--- src/rtl/ascii_pkg.sv ---
// ASCII constants and FSM/snapshot types shared by the terminal-facing
// encoder and key decoder.
package ascii_pkg;

    localparam logic [7:0] ASC_ESC   = 8'h1B;
    localparam logic [7:0] ASC_CR    = 8'h0D;
    localparam logic [7:0] ASC_LF    = 8'h0A;
    localparam logic [7:0] ASC_AT    = 8'h40;
    localparam logic [7:0] ASC_COLON = 8'h3A;
    localparam logic [7:0] ASC_ZERO  = 8'h30;
    localparam logic [7:0] ASC_QMARK = 8'h3F;

    // Character slots 0..7 are HH:MM:SS; the optional tail uses fixed slots.
    localparam logic [3:0] IDX_S0 = 4'd7;
    localparam logic [3:0] IDX_AT = 4'd8;
    localparam logic [3:0] IDX_CR = 4'd9;
    localparam logic [3:0] IDX_LF = 4'd10;

    typedef enum logic [1:0] {
        ST_IDLE,
        ST_SEND,
        ST_DONE
    } tx_state_t;

    typedef struct packed {
        logic [3:0] h1;
        logic [3:0] h0;
        logic [3:0] m1;
        logic [3:0] m0;
        logic [3:0] s1;
        logic [3:0] s0;
        logic       alarm;
    } time_snap_t;

endpackage

--- src/rtl/bcd_to_ascii.sv ---
// One BCD digit to its ASCII character; non-decimal codes become "?".
module bcd_to_ascii
    import ascii_pkg::*;
(
    input  logic [3:0] bcd,
    output logic [7:0] ascii
);

    always_comb begin
        ascii = (bcd <= 4'd9) ? (ASC_ZERO | {4'h0, bcd}) : ASC_QMARK;
    end

endmodule

--- src/rtl/encode_time_msg.sv ---
// Streams a snapshot of the clock time as "HH:MM:SS[@][\r\n]" to a UART TX
// byte interface, one character per valid/ready handshake.
module encode_time_msg
    import ascii_pkg::*;
#(
    parameter bit         CR_LF    = 1'b1,
    parameter logic [7:0] SEP_CHAR = 8'h3A
) (
    input  logic       clk,
    input  logic       rst,
    input  logic       start,
    input  logic [3:0] hr_tens,
    input  logic [3:0] hr_ones,
    input  logic [3:0] min_tens,
    input  logic [3:0] min_ones,
    input  logic [3:0] sec_tens,
    input  logic [3:0] sec_ones,
    input  logic       alarm_flag,
    output logic [7:0] tx_data,
    output logic       tx_valid,
    input  logic       tx_ready,
    output logic       busy,
    output logic       done
);

    tx_state_t  state_q, state_d;
    logic [3:0] index_q, index_d;
    time_snap_t snap_q, snap_d;
    logic [7:0] tx_data_q, tx_data_d;
    logic       tx_valid_q, tx_valid_d;
    logic       busy_q, busy_d;
    logic       done_q, done_d;

    logic [3:0] last_idx;
    logic [3:0] next_idx;
    logic [3:0] digit_sel;
    logic [7:0] digit_ascii;
    logic [7:0] char_d;

    always_ff @(posedge clk) begin
        if (rst) begin
            state_q    <= ST_IDLE;
            index_q    <= '0;
            snap_q     <= '0;
            tx_data_q  <= '0;
            tx_valid_q <= 1'b0;
            busy_q     <= 1'b0;
            done_q     <= 1'b0;
        end else begin
            state_q    <= state_d;
            index_q    <= index_d;
            snap_q     <= snap_d;
            tx_data_q  <= tx_data_d;
            tx_valid_q <= tx_valid_d;
            busy_q     <= busy_d;
            done_q     <= done_d;
        end
    end

    // Absent optional characters are skipped so the stream has no bubbles.
    always_comb begin
        last_idx = CR_LF ? IDX_LF : (snap_q.alarm ? IDX_AT : IDX_S0);
        if (index_q == IDX_S0) begin
            next_idx = snap_q.alarm ? IDX_AT : IDX_CR;
        end else begin
            next_idx = index_q + 4'd1;
        end
    end

    always_comb begin
        state_d = state_q;
        index_d = index_q;
        snap_d  = snap_q;
        unique case (state_q)
            ST_IDLE: begin
                if (start) begin
                    snap_d  = '{h1: hr_tens, h0: hr_ones, m1: min_tens,
                                m0: min_ones, s1: sec_tens, s0: sec_ones,
                                alarm: alarm_flag};
                    index_d = '0;
                    state_d = ST_SEND;
                end
            end
            ST_SEND: begin
                if (tx_valid_q && tx_ready) begin
                    if (index_q == last_idx) begin
                        state_d = ST_DONE;
                    end else begin
                        index_d = next_idx;
                    end
                end
            end
            ST_DONE: state_d = ST_IDLE;
            default: state_d = ST_IDLE;
        endcase
    end

    // Output registers are loaded from next-state values, so the first
    // character appears the cycle after start and stalls hold the byte.
    always_comb begin
        unique case (index_d)
            4'd0:    digit_sel = snap_d.h1;
            4'd1:    digit_sel = snap_d.h0;
            4'd3:    digit_sel = snap_d.m1;
            4'd4:    digit_sel = snap_d.m0;
            4'd6:    digit_sel = snap_d.s1;
            4'd7:    digit_sel = snap_d.s0;
            default: digit_sel = '0;
        endcase
    end

    bcd_to_ascii u_bcd_to_ascii (
        .bcd   (digit_sel),
        .ascii (digit_ascii)
    );

    always_comb begin
        unique case (index_d)
            4'd2, 4'd5: char_d = SEP_CHAR;
            IDX_AT:     char_d = ASC_AT;
            IDX_CR:     char_d = ASC_CR;
            IDX_LF:     char_d = ASC_LF;
            default:    char_d = digit_ascii;
        endcase
        tx_valid_d = (state_d == ST_SEND);
        tx_data_d  = tx_valid_d ? char_d : tx_data_q;
        busy_d     = (state_d != ST_IDLE);
        done_d     = (state_d == ST_DONE);
    end

    assign tx_data  = tx_data_q;
    assign tx_valid = tx_valid_q;
    assign busy     = busy_q;
    assign done     = done_q;

endmodule

--- config.mk ---
export PLATFORM = asap7
export DESIGN_NAME = encode_time_msg
export DESIGN_NICKNAME = d
export VERILOG_FILES = /design/src/rtl/ascii_pkg.sv /design/src/rtl/bcd_to_ascii.sv /design/src/rtl/encode_time_msg.sv
export SDC_FILE = /design/constraint.sdc
export NUM_CORES = 1
export LEC_CHECK = 0
export BUFFER_PORTS_ARGS = -buffer_cell BUFx4_ASAP7_75t_R
export CAP_MARGIN = 20
export CORE_UTILIZATION = 56
export CORNER = BC
export DETAILED_ROUTE_END_ITERATION = 10
export PLACE_DENSITY = 0.83
export REMOVE_ABC_BUFFERS = 1
export SETUP_SLACK_MARGIN = 30.0
export SLEW_MARGIN = 20
export SYNTH_ARGS = -nofsm -noshare
export SYNTH_HDL_FRONTEND = slang
export SYNTH_SLANG_ARGS = --single-unit
--- constraint.sdc ---
# times in ps, capacitances in fF
create_clock -name clk -period 415 [get_ports clk]
set_input_delay 103.75 -clock clk [delete_from_list [all_inputs] [get_ports clk]]
set_output_delay 103.75 -clock clk [all_outputs]
set_load 1 [all_outputs]
# --- After elaboration in Yosys (flattened, before gate mapping) ---
# Cells that the tools add are included.
classes:
  add_sub_neg: 1
  mul: 0
  div_mod_pow: 0
  order_cmp: 1
  eq_ne: 15
  shift: 0
  muxes: 15
  bitwise: 0
  reduce_logical: 6
ops:
  columns: ["op", "count"]
  rows:
  - ["$mux 25", 2]
  - ["$pmux 8 s4", 1]
  - ["$pmux 4 s6", 1]
  - ["$eq 4x3->1 const B", 5]
  - ["$mux 4", 5]
  - ["$eq 4x4->1 const B", 4]
  - ["$eq 4x2->1 const B", 2]
  - ["$pmux 4 s2", 1]
  - ["$mux 2", 3]
  - ["$add 4x1->4 const B", 1]
  - ["$eq 2x1->1 const B", 2]
  - ["$eq 4x1->1 const B", 1]
  - ["$le 4x4->1 const B", 1]
  - ["$logic_not 4->1", 1]
  - ["$pmux 2 s2", 1]
  - ["$eq 2x2->1 const B", 1]
  - ["$logic_not 2->1", 1]
  - ["$reduce_and 2->1", 1]
  - ["$reduce_bool 2->1", 1]
  - ["$reduce_or 2->1", 1]
  - ["$logic_and 1x1->1", 1]
  - ["$mux 1", 1]
word_totals:
  ff_bits: 42
  latchBits: 0
  mem_bits_rw: 0
  mem_bits_ro: 0
  inputBits: 29
  output_inout_bits: 11
  elab_cells: 51
  n_memories: 0

# --- Longest topological paths before layout ---
# Gate-level depths: netlist of the first run.
depth:
  word_depth: 10
  mapped_depth: 11
  mapped_depth_nobuf: 8

# --- Cells and area by module ---
# A second synthesis of the first run with hierarchy kept.
hier_totals:
  cells_unflattened: 256
  area_unflattened_um2: 32.134
modules_own_cells:
  columns: ["module", "n_inst", "cells_each", "area_each_um2", "seq_area_each_um2"]
  rows:
  - ["encode_time_msg", 1, 245, 31.318, 11.664]
  - ["bcd_to_ascii", 1, 11, 0.816, 0.000]

# --- Worst setup path before layout of the first run ---
# OpenSTA, ideal clock, no wires.
synth_path:
  path_kind: "input -> register"
  start: "input port tx_ready"
  end: "register tx_data_q[3], in the netlist tx_data[3]"
  setup_time_ps: 10.1
  arrival_time_ps: 317.5
  required_ps: 404.9
  slack_ps: 87.4
  path_stages: 8
  path_buffers: 0
  cell_sequence: "INVx1 > OR5x1 > XNOR2x2 > OA211x2 > OA211x2 > OR4x1 > OR3x1 > OA211x2"
synth_between:
  elab_chain_cells: 8
  elab_cells_between_ends: 22
  classes_between: "order compare: 1; eq/ne: 11; mux: 7; reduce/logical: 3"
synth_lines:
  columns: ["element", "line_no", "rtl"]
  rows:
  - ["start, declared", "encode_time_msg.sv:21", "input logic tx_ready,"]
  - ["$logic_and 1x1->1 (*)", "encode_time_msg.sv:85", "if (tx_valid_q && tx_ready) begin"]
  - ["$mux 4", "encode_time_msg.sv:85", null]
  - ["$pmux 4 s2", "encode_time_msg.sv:74", "unique case (state_q)"]
  - ["$eq 4x3->1 (tied with other cells)", "encode_time_msg.sv:101", "unique case (index_d)"]
  - ["$pmux 4 s6", "encode_time_msg.sv:101", null]
  - ["$le 4x4->1", "bcd_to_ascii.sv:10", "ascii = (bcd <= 4'd9) ? (ASC_ZERO | {4'h0, bcd}) : ASC_QMARK;"]
  - ["$mux 4", "bcd_to_ascii.sv:10", null]
  - ["$pmux 8 s4", "encode_time_msg.sv:118", "unique case (index_d)"]
  - ["end signal, assigned", "encode_time_msg.sv:53", "tx_data_q <= tx_data_d;"]
  - ["end, declared", "encode_time_msg.sv:29", "logic [7:0] tx_data_q, tx_data_d;"]
# Mark *: on every way between the ends. The rest lies on a longest branch, timed or not.
# A chain may end at the register's enable or synchronous reset.

# --- Worst setup path in the final report of the first run ---
# Ends and elaborated chain as after synthesis.

==> flow_summary.json, run 1 <==
{
  "ant_nets": 0,
  "via_count": 2239,
  "cts-root-buf": "BUFx2",
  "use_m4_pct": 2.77,
  "cp-end-kind": "flop",
  "seq_area_frac_synth_pct": 37.0,
  "tns_ps": 0,
  "synth_area_leaders": "DFFHQNx1, OA211x2, AO21x1",
  "relSlewSlack_pct": 57.1,
  "finClkSkew_ps": 2.75,
  "cts_resized": 0,
  "status": "finished, final reports clean",
  "num_antenna_cells": 0,
  "cts_hold_buf": 0,
  "rows": 26,
  "rsz0062_at_grt": "false",
  "mostFrequentLayoutCells": "DFFHQNx1, BUFx4, AO21x1, INVx1",
  "drt-wirelength-per-cell_microns": 1.65,
  "m2_usage_pct": 17.0,
  "dieHeight_microns": 9.31,
  "cpPeakStageDelay_ps": 45,
  "path_max_fanout": 8,
  "gp_congestion": 0.522,
  "critical_path_class": "in2reg",
  "use_m3_pct": 15.0,
  "dpl.hpwl_microns": 412,
  "synthAdderAreaFrac_pct": 0,
  "ys_ff_latch": 38,
  "drc": 0,
  "total_power_mw": 0.289,
  "maxCapViolations": 0,
  "core_area_sq_um": 50.8,
  "drv_slew": 0,
  "area_delta_synth_final_pct": 16.1,
  "clkTransAtPathRegs_ps": 24,
  "syn_area_per_cell_sq_um": 0.122,
  "timing.final.crit_share_pct": 75.3,
  "grt-ovfl-total": 0,
  "drt_iter0_markers": 57,
  "synth_comb_area_leader": "simple AND/OR/NAND/NOR gates",
  "required_ps": 452,
  "hold_viol_final": 0,
  "total_leakage_power_nw": 21.9,
  "utilization_pct": 68.4,
  "yosys_warnings": 1,
  "path_common_cell": "OA211x2",
  "final_nets": 305,
  "synth-simple-area-share_pct": 30.4,
  "finalSetupViolCount": 0,
  "netlist_instances": 245,
  "dr.pass1.iters": 4,
  "grt_max_degree": 31,
  "io_buffers": 38,
  "synth_area_sq_um": 29.9,
  "grt_busiest_layer": "M2",
  "fmax_mhz": 3200,
  "max_slew.worst_pin.slew_ps": 137,
  "synth-xor-area-share_pct": 0.536,
  "die_width_microns": 9.31,
  "wl_microns": 538,
  "clock_latency_ps": 38,
  "yosysTopAreaCellShare_pct": 37.0,
  "ys_types": 28,
  "synth_compound_area_share_pct": 24.0,
  "die_area_sq_um": 86.7,
  "clock-sinks": 38,
  "ir_drop_v": 0.00180,
  "p_per_area_nw_per_um2": 8320,
  "cts_max_level": 2,
  "start_util_pct": 58.9,
  "fin_crit_ps": 313,
  "crit_slowest_cell": "OR5x1",
  "routed_via_density": 6.85,
  "yosysTopAreaCell": "DFFHQNx1",
  "cts_buffer_depth": 2,
  "worstPathCellList": "BUFx4 -> INVx1 -> OR5x1 -> XNOR2x2 -> OA211x2 -> OA211x2 -> OR4x1 -> OR3x1 -> OA211x2",
  "cts_tree": "done",
  "hold_path.class": "reg2reg",
  "grt_usage_pct": 7.83,
  "grt_pass1_vias": 2019,
  "cts_buffers": 5,
  "grt_first_pass_wirelength_microns": 879,
  "worstPathArrival_ps": 350,
  "post_cts.repair.setup_buffers": 0,
  "layout-drive-gt1-share_pct": 37.8,
  "ios": 40,
  "cp-start-kind": "primary input"
}
==> layer usage <==
layer / wire length, microns / share of wire (%) / up-vias
M7: 0 / 0 / -
M6: 0 / 0 / 0
M5: 29 / 5.4 / 0
M4: 55 / 10 / 32
M3: 250 / 46 / 139
M2: 203 / 38 / 1167
M1: - / - / 901
==> logic make-up after synthesis <==
| logic type | after synthesis |
|---|---|
| simple gates | 100 |
| compound gates | 65 |
| buf+inv | 40 |
| flops | 38 |
| xor+xnor | 1 |
| other cells | 1 |
==> stage by stage <==
step / cells / hold WS (ps) / setup WS [ps] / instance area (sq um)
floorplan: 229 / 38.8 / 70.0 / 28.7
global placement: 321 / 40.4 / 59.6 / 34.3
detailed placement: 321 / 40.1 / 55.9 / 34.3
CTS: 327 / 41.1 / 104 / 34.7
global route: 327 / 42.1 / 100 / 34.7
finish: 327 / 40.9 / 102 / 34.7
==> worst max-delay path, delay by kind of cell <==
kind / cells / cell delay, ps
AO/OA/AOI/OAI: 3 / 85
XOR/XNOR: 1 / 31
buffers and inverters: 2 / 27
AND/OR/NAND/NOR: 3 / 102
==> sequential cells by signal, summed over array words and instances (netlist names) <==
name      count
tx_data       6
snap_q       25
done          1
index_q       4
tx_valid      1
busy          1
==> cells in the mapped netlist, drive strengths merged <==
master	number
AO32	1
NOR2	22
AND3	10
OR5	1
OR4	3
AND2	22
AO22	2
OA21	6
NAND2	14
OA211	21
OAI21	2
XNOR2	1
OR3	12
OR2	6
BUF	16
AOI21	3
AO21	24
INV	24
TIELO	1
AND4	6
NAND3	1
AOI211	5
NOR3	1
DFFHQN	38
AND5	2
OA222	1
==> power breakdown <==
part           leakage [nW]  internal, mW  total [mW]  switching, mW
Combinational          15.5        0.0382      0.0700         0.0318
Clock                 0.304        0.0221      0.0648         0.0427
Sequential             6.14         0.149       0.154        0.00567
==> area by class of cell <==
cell class / count / area, sq um
well taps: 52 / 1.52
clock buffers: 6 / 0.481
tie cells: 1 / 0.0437
flip-flops and latches: 38 / 11.1
multi-input cells: 166 / 16.4
fillers: 316 / 16.1
inverters: 24 / 1.12
repair buffers: 40 / 4.05
==> worst paths after layout <==
check | start | end | slack [ps] | cells after the start
max | tx_ready | tx_data[3] | 102 | 9
min | tx_data[5] | tx_data[5] | 41 | 1
max reg2reg | done | tx_data[3] | 124 | 8
min reg2reg | tx_data[5] | tx_data[5] | 41 | 1
No activity file was read; power rests on OpenSTA's default activity.
==> inputs of run 2 (changes only) <==
==> constraint.sdc (replaced) <==
# times in ps, capacitances in fF
create_clock -name clk -period 300 [get_ports clk]
set_input_delay 75 -clock clk [delete_from_list [all_inputs] [get_ports clk]]
set_output_delay 75 -clock clk [all_outputs]
set_load 1 [all_outputs]
==> flow_summary.json, run 2 (synthesized netlist as in run 1, its figures left out) <==
{
  "grt_first_pass_wirelength_microns": 921,
  "area_delta_synth_final_pct": 23.0,
  "core_area_sq_um": 50.8,
  "fmax_mhz": 3730,
  "cp-end-kind": "flop",
  "wl_m4_microns": 51,
  "largest_register": "snap_q",
  "layout-drive-gt1-share_pct": 42.7,
  "path_max_fanout": 8,
  "via_count": 2281,
  "num_antenna_cells": 0,
  "io_buffers": 38,
  "dpl.hpwl_microns": 436,
  "ios": 40,
  "grt_max_degree": 29,
  "rows": 26,
  "dpl_cell_area_sq_um": 36.0,
  "cts_resized": 0,
  "mostFrequentLayoutCell": "BUFx4",
  "die_area_sq_um": 86.7,
  "critical_path_class": "reg2reg",
  "finalSetupViolCount": 0,
  "max_slew.worst_pin.slew_ps": 112,
  "cts-root-buf": "BUFx2",
  "n_fill_cell": 290,
  "p_per_area_nw_per_um2": 11900,
  "cp-start-kind": "flop",
  "post_cts.repair.setup_buffers": 0,
  "grt-ovfl-total": 0,
  "power_switching_mw": 0.117,
  "p_sw_share_pct": 26.6,
  "required_ps": 341,
  "ant_nets": 0,
  "routed_via_density": 6.57,
  "rsz0062_at_grt": "true",
  "power_frac_comb_pct": 24.1,
  "maxCapViolations": 0,
  "grt_pass1_vias": 2179,
  "drt-wirelength-per-cell_microns": 1.59,
  "cts_tree": "done",
  "status": "finished, final reports clean",
  "hold_viol_final": 0,
  "cts_max_level": 2,
  "wl_microns": 550,
  "mostFrequentLayoutCells": "BUFx4, DFFHQNx1, AO21x1, INVx1",
  "p_seq_share_pct": 48.7,
  "cts_hold_buf": 0,
  "ir_drop_v": 0.00275,
  "dieHeight_microns": 9.31,
  "fin_crit_ps": 268,
  "clock-sinks": 38,
  "timing.final.crit_share_pct": 89.4,
  "grt_usage_pct": 8.22,
  "gp_congestion": 0.532,
  "final_nets": 323,
  "cts_buffers": 5,
  "worstPathArrival_ps": 309,
  "die_width_microns": 9.31,
  "dr.pass1.iters": 2,
  "relSlewSlack_pct": 65.0,
  "clock_power_share_pct": 27.3,
  "final_cell_area_sq_um": 36.8,
  "drt-m2-wl_microns": 214,
  "total_leakage_power_nw": 24.3,
  "top_layer": "M5",
  "start_util_pct": 58.9,
  "wl_m3_microns": 259,
  "intPower_mw": 0.323,
  "clkTransAtPathRegs_ps": 25,
  "clock_latency_ps": 39,
  "cts_buffer_depth": 2,
  "finClkSkew_ps": 3.01,
  "drc": 0,
  "largest_reg_flops": 25,
  "drv_slew": 0,
  "drt_iter0_markers": 49,
  "total_power_mw": 0.439,
  "hold_path.class": "reg2reg"
}
[run 2: cell count changes in the layout (fill, tap and decap cells not counted), sizes merged]
cell	before	now
BUF	46	66
[run 2: critical path, cell delays in order (launching register included)]
cell,delay [ps]
DFFHQNx2,59
OR5x1,48
AO32x1,33
OA211x2,25
BUFx3,14
OA211x2,24
OR3x1,27
OA21x2,20
OA21x2,16
[run 2: power by group through the flow]
stage          combinational, mW  clock [mW]  sequential [mW]
2_1_floorplan             0.0682           0            0.220
3_3_place_gp               0.105           0            0.221
3_5_place_dp               0.106           0            0.221
4_1_cts                    0.106       0.120            0.214
5_1_grt                    0.110       0.125            0.215
6_report                   0.106       0.120            0.214
[run 2: final timing paths]
kind                   start         end  slack [ps]  cells after the start
hold reg to reg   tx_data[5]  tx_data[5]          41                      1
setup / recovery    tx_valid  tx_data[0]          32                      8
hold / removal    tx_data[5]  tx_data[5]          41                      1
setup reg to reg    tx_valid  tx_data[0]          32                      8
[run 2: per-layer routing]
| metal | vias to the layer above | global-route usage, % |
|---|---|---|
| M1 | 939 | - |
| M2 | 1190 | 17.9 |
| M3 | 123 | 16.2 |
| M4 | 29 | 3.00 |
| M5 | 0 | 2.99 |
| M6 | 0 | 0 |
| M7 | - | 0 |
[run 2: final cells by class]
cell class / count / area [sq um] / area share [%]
Tap cell: 52 / 1.52 / 4.12
Tie cell: 1 / 0.0437 / 0.119
Inverter: 24 / 1.12 / 3.05
Sequential cell: 38 / 11.1 / 30.2
Multi-Input combinational cell: 166 / 16.4 / 44.7
Timing Repair Buffer: 58 / 5.80 / 15.8
Clock buffer: 8 / 0.787 / 2.14
[run 2: through the flow]
step	utilization (%)	setup TNS [ps]	instances	hold slack, ps	setup slack, ps
after floorplan	-	-16.3	229	38.8	-16.3
after global placement	70.9	-11.5	339	40.4	-5.64
after detailed placement	70.9	-20.4	339	40.6	-7.75
after CTS	72.4	0	347	41.2	31.8
after global routing	72.5	0	347	42.4	29.5
final	72.5	0	347	40.9	31.9
==> inputs of run 3 (changes only) <==
--- a/config.mk
+++ b/config.mk
@@ -10,7 +10,7 @@
 export CORE_UTILIZATION = 56
 export CORNER = BC
 export DETAILED_ROUTE_END_ITERATION = 10
-export PLACE_DENSITY = 0.83
+export PLACE_DENSITY = 0.78
 export REMOVE_ABC_BUFFERS = 1
 export SETUP_SLACK_MARGIN = 30.0
 export SLEW_MARGIN = 20
==> flow_summary.json, run 3 (synthesized netlist as in run 1, its figures left out) <==
{
  "status": "finished, final reports clean",
  "final_cell_area_sq_um": 36.1,
  "ff2ff_setup_slack_ps": 36,
  "ios": 40,
  "wl_microns": 575,
  "drt_iter0_markers": 48,
  "grt_first_pass_wirelength_microns": 953,
  "path_max_fanout": 5,
  "layout-drive-gt1-share_pct": 41.0,
  "mostFrequentLayoutCell": "BUFx4",
  "fmax_mhz": 3750,
  "ir_drop_v": 0.00227,
  "clkTransAtPathRegs_ps": 24,
  "drc": 0,
  "total_leakage_power_nw": 23.5,
  "reg2reg_depth": 9,
  "power_frac_comb_pct": 23.7,
  "grt_max_degree": 37,
  "final_nets": 316,
  "p_per_area_nw_per_um2": 12100,
  "crit_slowest_cell": "OR5x1",
  "wl_m3_microns": 277,
  "p_sw_share_pct": 26.7,
  "p_seq_share_pct": 48.8,
  "dpl.hpwl_microns": 445,
  "die_width_microns": 9.31,
  "dp_cells": 332,
  "hold_viol_final": 0,
  "required_ps": 338,
  "maxCapViolations": 0,
  "cts_hold_buf": 0,
  "utilization_pct": 71.2,
  "hold_end": "tx_data[5]",
  "gp_congestion": 0.503,
  "finClkSkew_ps": 3.70,
  "cts-root-buf": "BUFx2",
  "post_cts.repair.setup_buffers": 0,
  "crit_family": "compound AO/OA/AOI/OAI gates",
  "clock_latency_ps": 39,
  "grt_usage_pct": 8.45,
  "fin_crit_ps": 267,
  "cp-startpoint": "tx_ready",
  "largest_reg_flops": 25,
  "cts_buffer_depth": 2,
  "min_from": "tx_data[5]",
  "drv_slew": 0,
  "critical_path_class": "in2reg",
  "start_util_pct": 58.9,
  "die_area_sq_um": 86.7,
  "clock_power_share_pct": 27.5,
  "whs_ps": 41.0,
  "cts_max_level": 2,
  "drt-wirelength-per-cell_microns": 1.69,
  "power_switching_mw": 0.117,
  "cpPeakStageDelay_ps": 45,
  "dpl_cell_area_sq_um": 35.3,
  "worstPathArrival_ps": 305,
  "critical_path_buf_inv_count": 3,
  "wl_m4_microns": 48,
  "ant_nets": 0,
  "clock-sinks": 38,
  "layout.cells.non_filler": 340,
  "cts_buffers": 5,
  "num_antenna_cells": 0,
  "routed_via_density": 6.73,
  "r2r_end": "tx_data[0]",
  "io_buffers": 38,
  "r2r_start": "done",
  "holdPathStages": 1,
  "drt-m2-wl_microns": 225,
  "relSlewSlack_pct": 66.7,
  "hold_path.class": "reg2reg",
  "cts_tree": "done",
  "area_delta_synth_final_pct": 20.7,
  "dieHeight_microns": 9.31,
  "rows": 26,
  "max_slew.worst_pin.slew_ps": 107,
  "grt_pass1_vias": 2154,
  "timing.final.crit_share_pct": 88.9,
  "worstPathCellList": "BUFx4 -> INVx1 -> OR5x1 -> AO32x1 -> OA211x2 -> BUFx3 -> OA211x2 -> OR3x1 -> OA21x2 -> OA21x2",
  "core_area_sq_um": 50.8,
  "cp-end-kind": "flop",
  "dr.pass1.iters": 4,
  "rsz0062_at_grt": "false",
  "intPower_mw": 0.320,
  "via_count": 2289,
  "cp-start-kind": "primary input",
  "largest_register": "snap_q",
  "mostFrequentLayoutCells": "BUFx4, DFFHQNx1, AO21x1, INVx1",
  "finalSetupViolCount": 0,
  "grt-ovfl-total": 0
}
==> run 3: changes by cell type in the layout (fill, tap and decap cells not counted), sizes merged <==
cell,before,now
BUF,66,59
==> run 3: how the worst max path moves through the flow <==
stage	endpoint	cells after the start
after floorplan	tx_data[3]	7
after global placement	tx_data[0]	10
after detailed placement	tx_data[0]	10
after CTS	tx_data[0]	9
after global routing	tx_data[0]	10
final	tx_data[0]	10
==> run 3: final cells by class <==
type / count / area (sq um)
tie: 1 / 0.0437
multi-input combinational: 166 / 16.4
fill: 302 / 14.7
inverter: 24 / 1.12
tap: 52 / 1.52
clock buffer: 8 / 0.787
sequential: 38 / 11.1
timing repair buffer: 51 / 5.13
==> run 3: through the flow <==
step | total power, mW | setup TNS, ps | setup WS [ps]
2_1_floorplan | 0.288 | -16.3 | -16.3
3_5_place_dp | 0.323 | -27.6 | -10.2
5_1_grt | 0.448 | 0 | 31.3
4_1_cts | 0.438 | 0 | 34.6
6_report | 0.436 | 0 | 33.2
3_3_place_gp | 0.323 | -23.1 | -8.58
==> run 3: power groups by stage <==
stage               Combinational, mW  Clock (mW)  Sequential [mW]
finish                          0.103       0.120            0.213
floorplan                      0.0682           0            0.220
global route                    0.108       0.126            0.214
detailed placement              0.103           0            0.220
global placement                0.102           0            0.220
CTS                             0.103       0.122            0.213
==> run 3: timing repair <==
action                                 CTS  global route
setup endpoints to repair                0             1
gates resized for setup                  0             1
endpoints found under the hold margin    0             0
==> run 3: per-layer routing <==
metal | vias to the layer above | share of wire, % | global-route usage (%)
M4 | 27 | 8.3 | 3.19
M3 | 110 | 48 | 16.9
M5 | 3 | 4.2 | 2.74
M7 | - | 0 | 0
M6 | 0 | 0 | 0
M2 | 1224 | 39 | 18.3
M1 | 925 | - | -
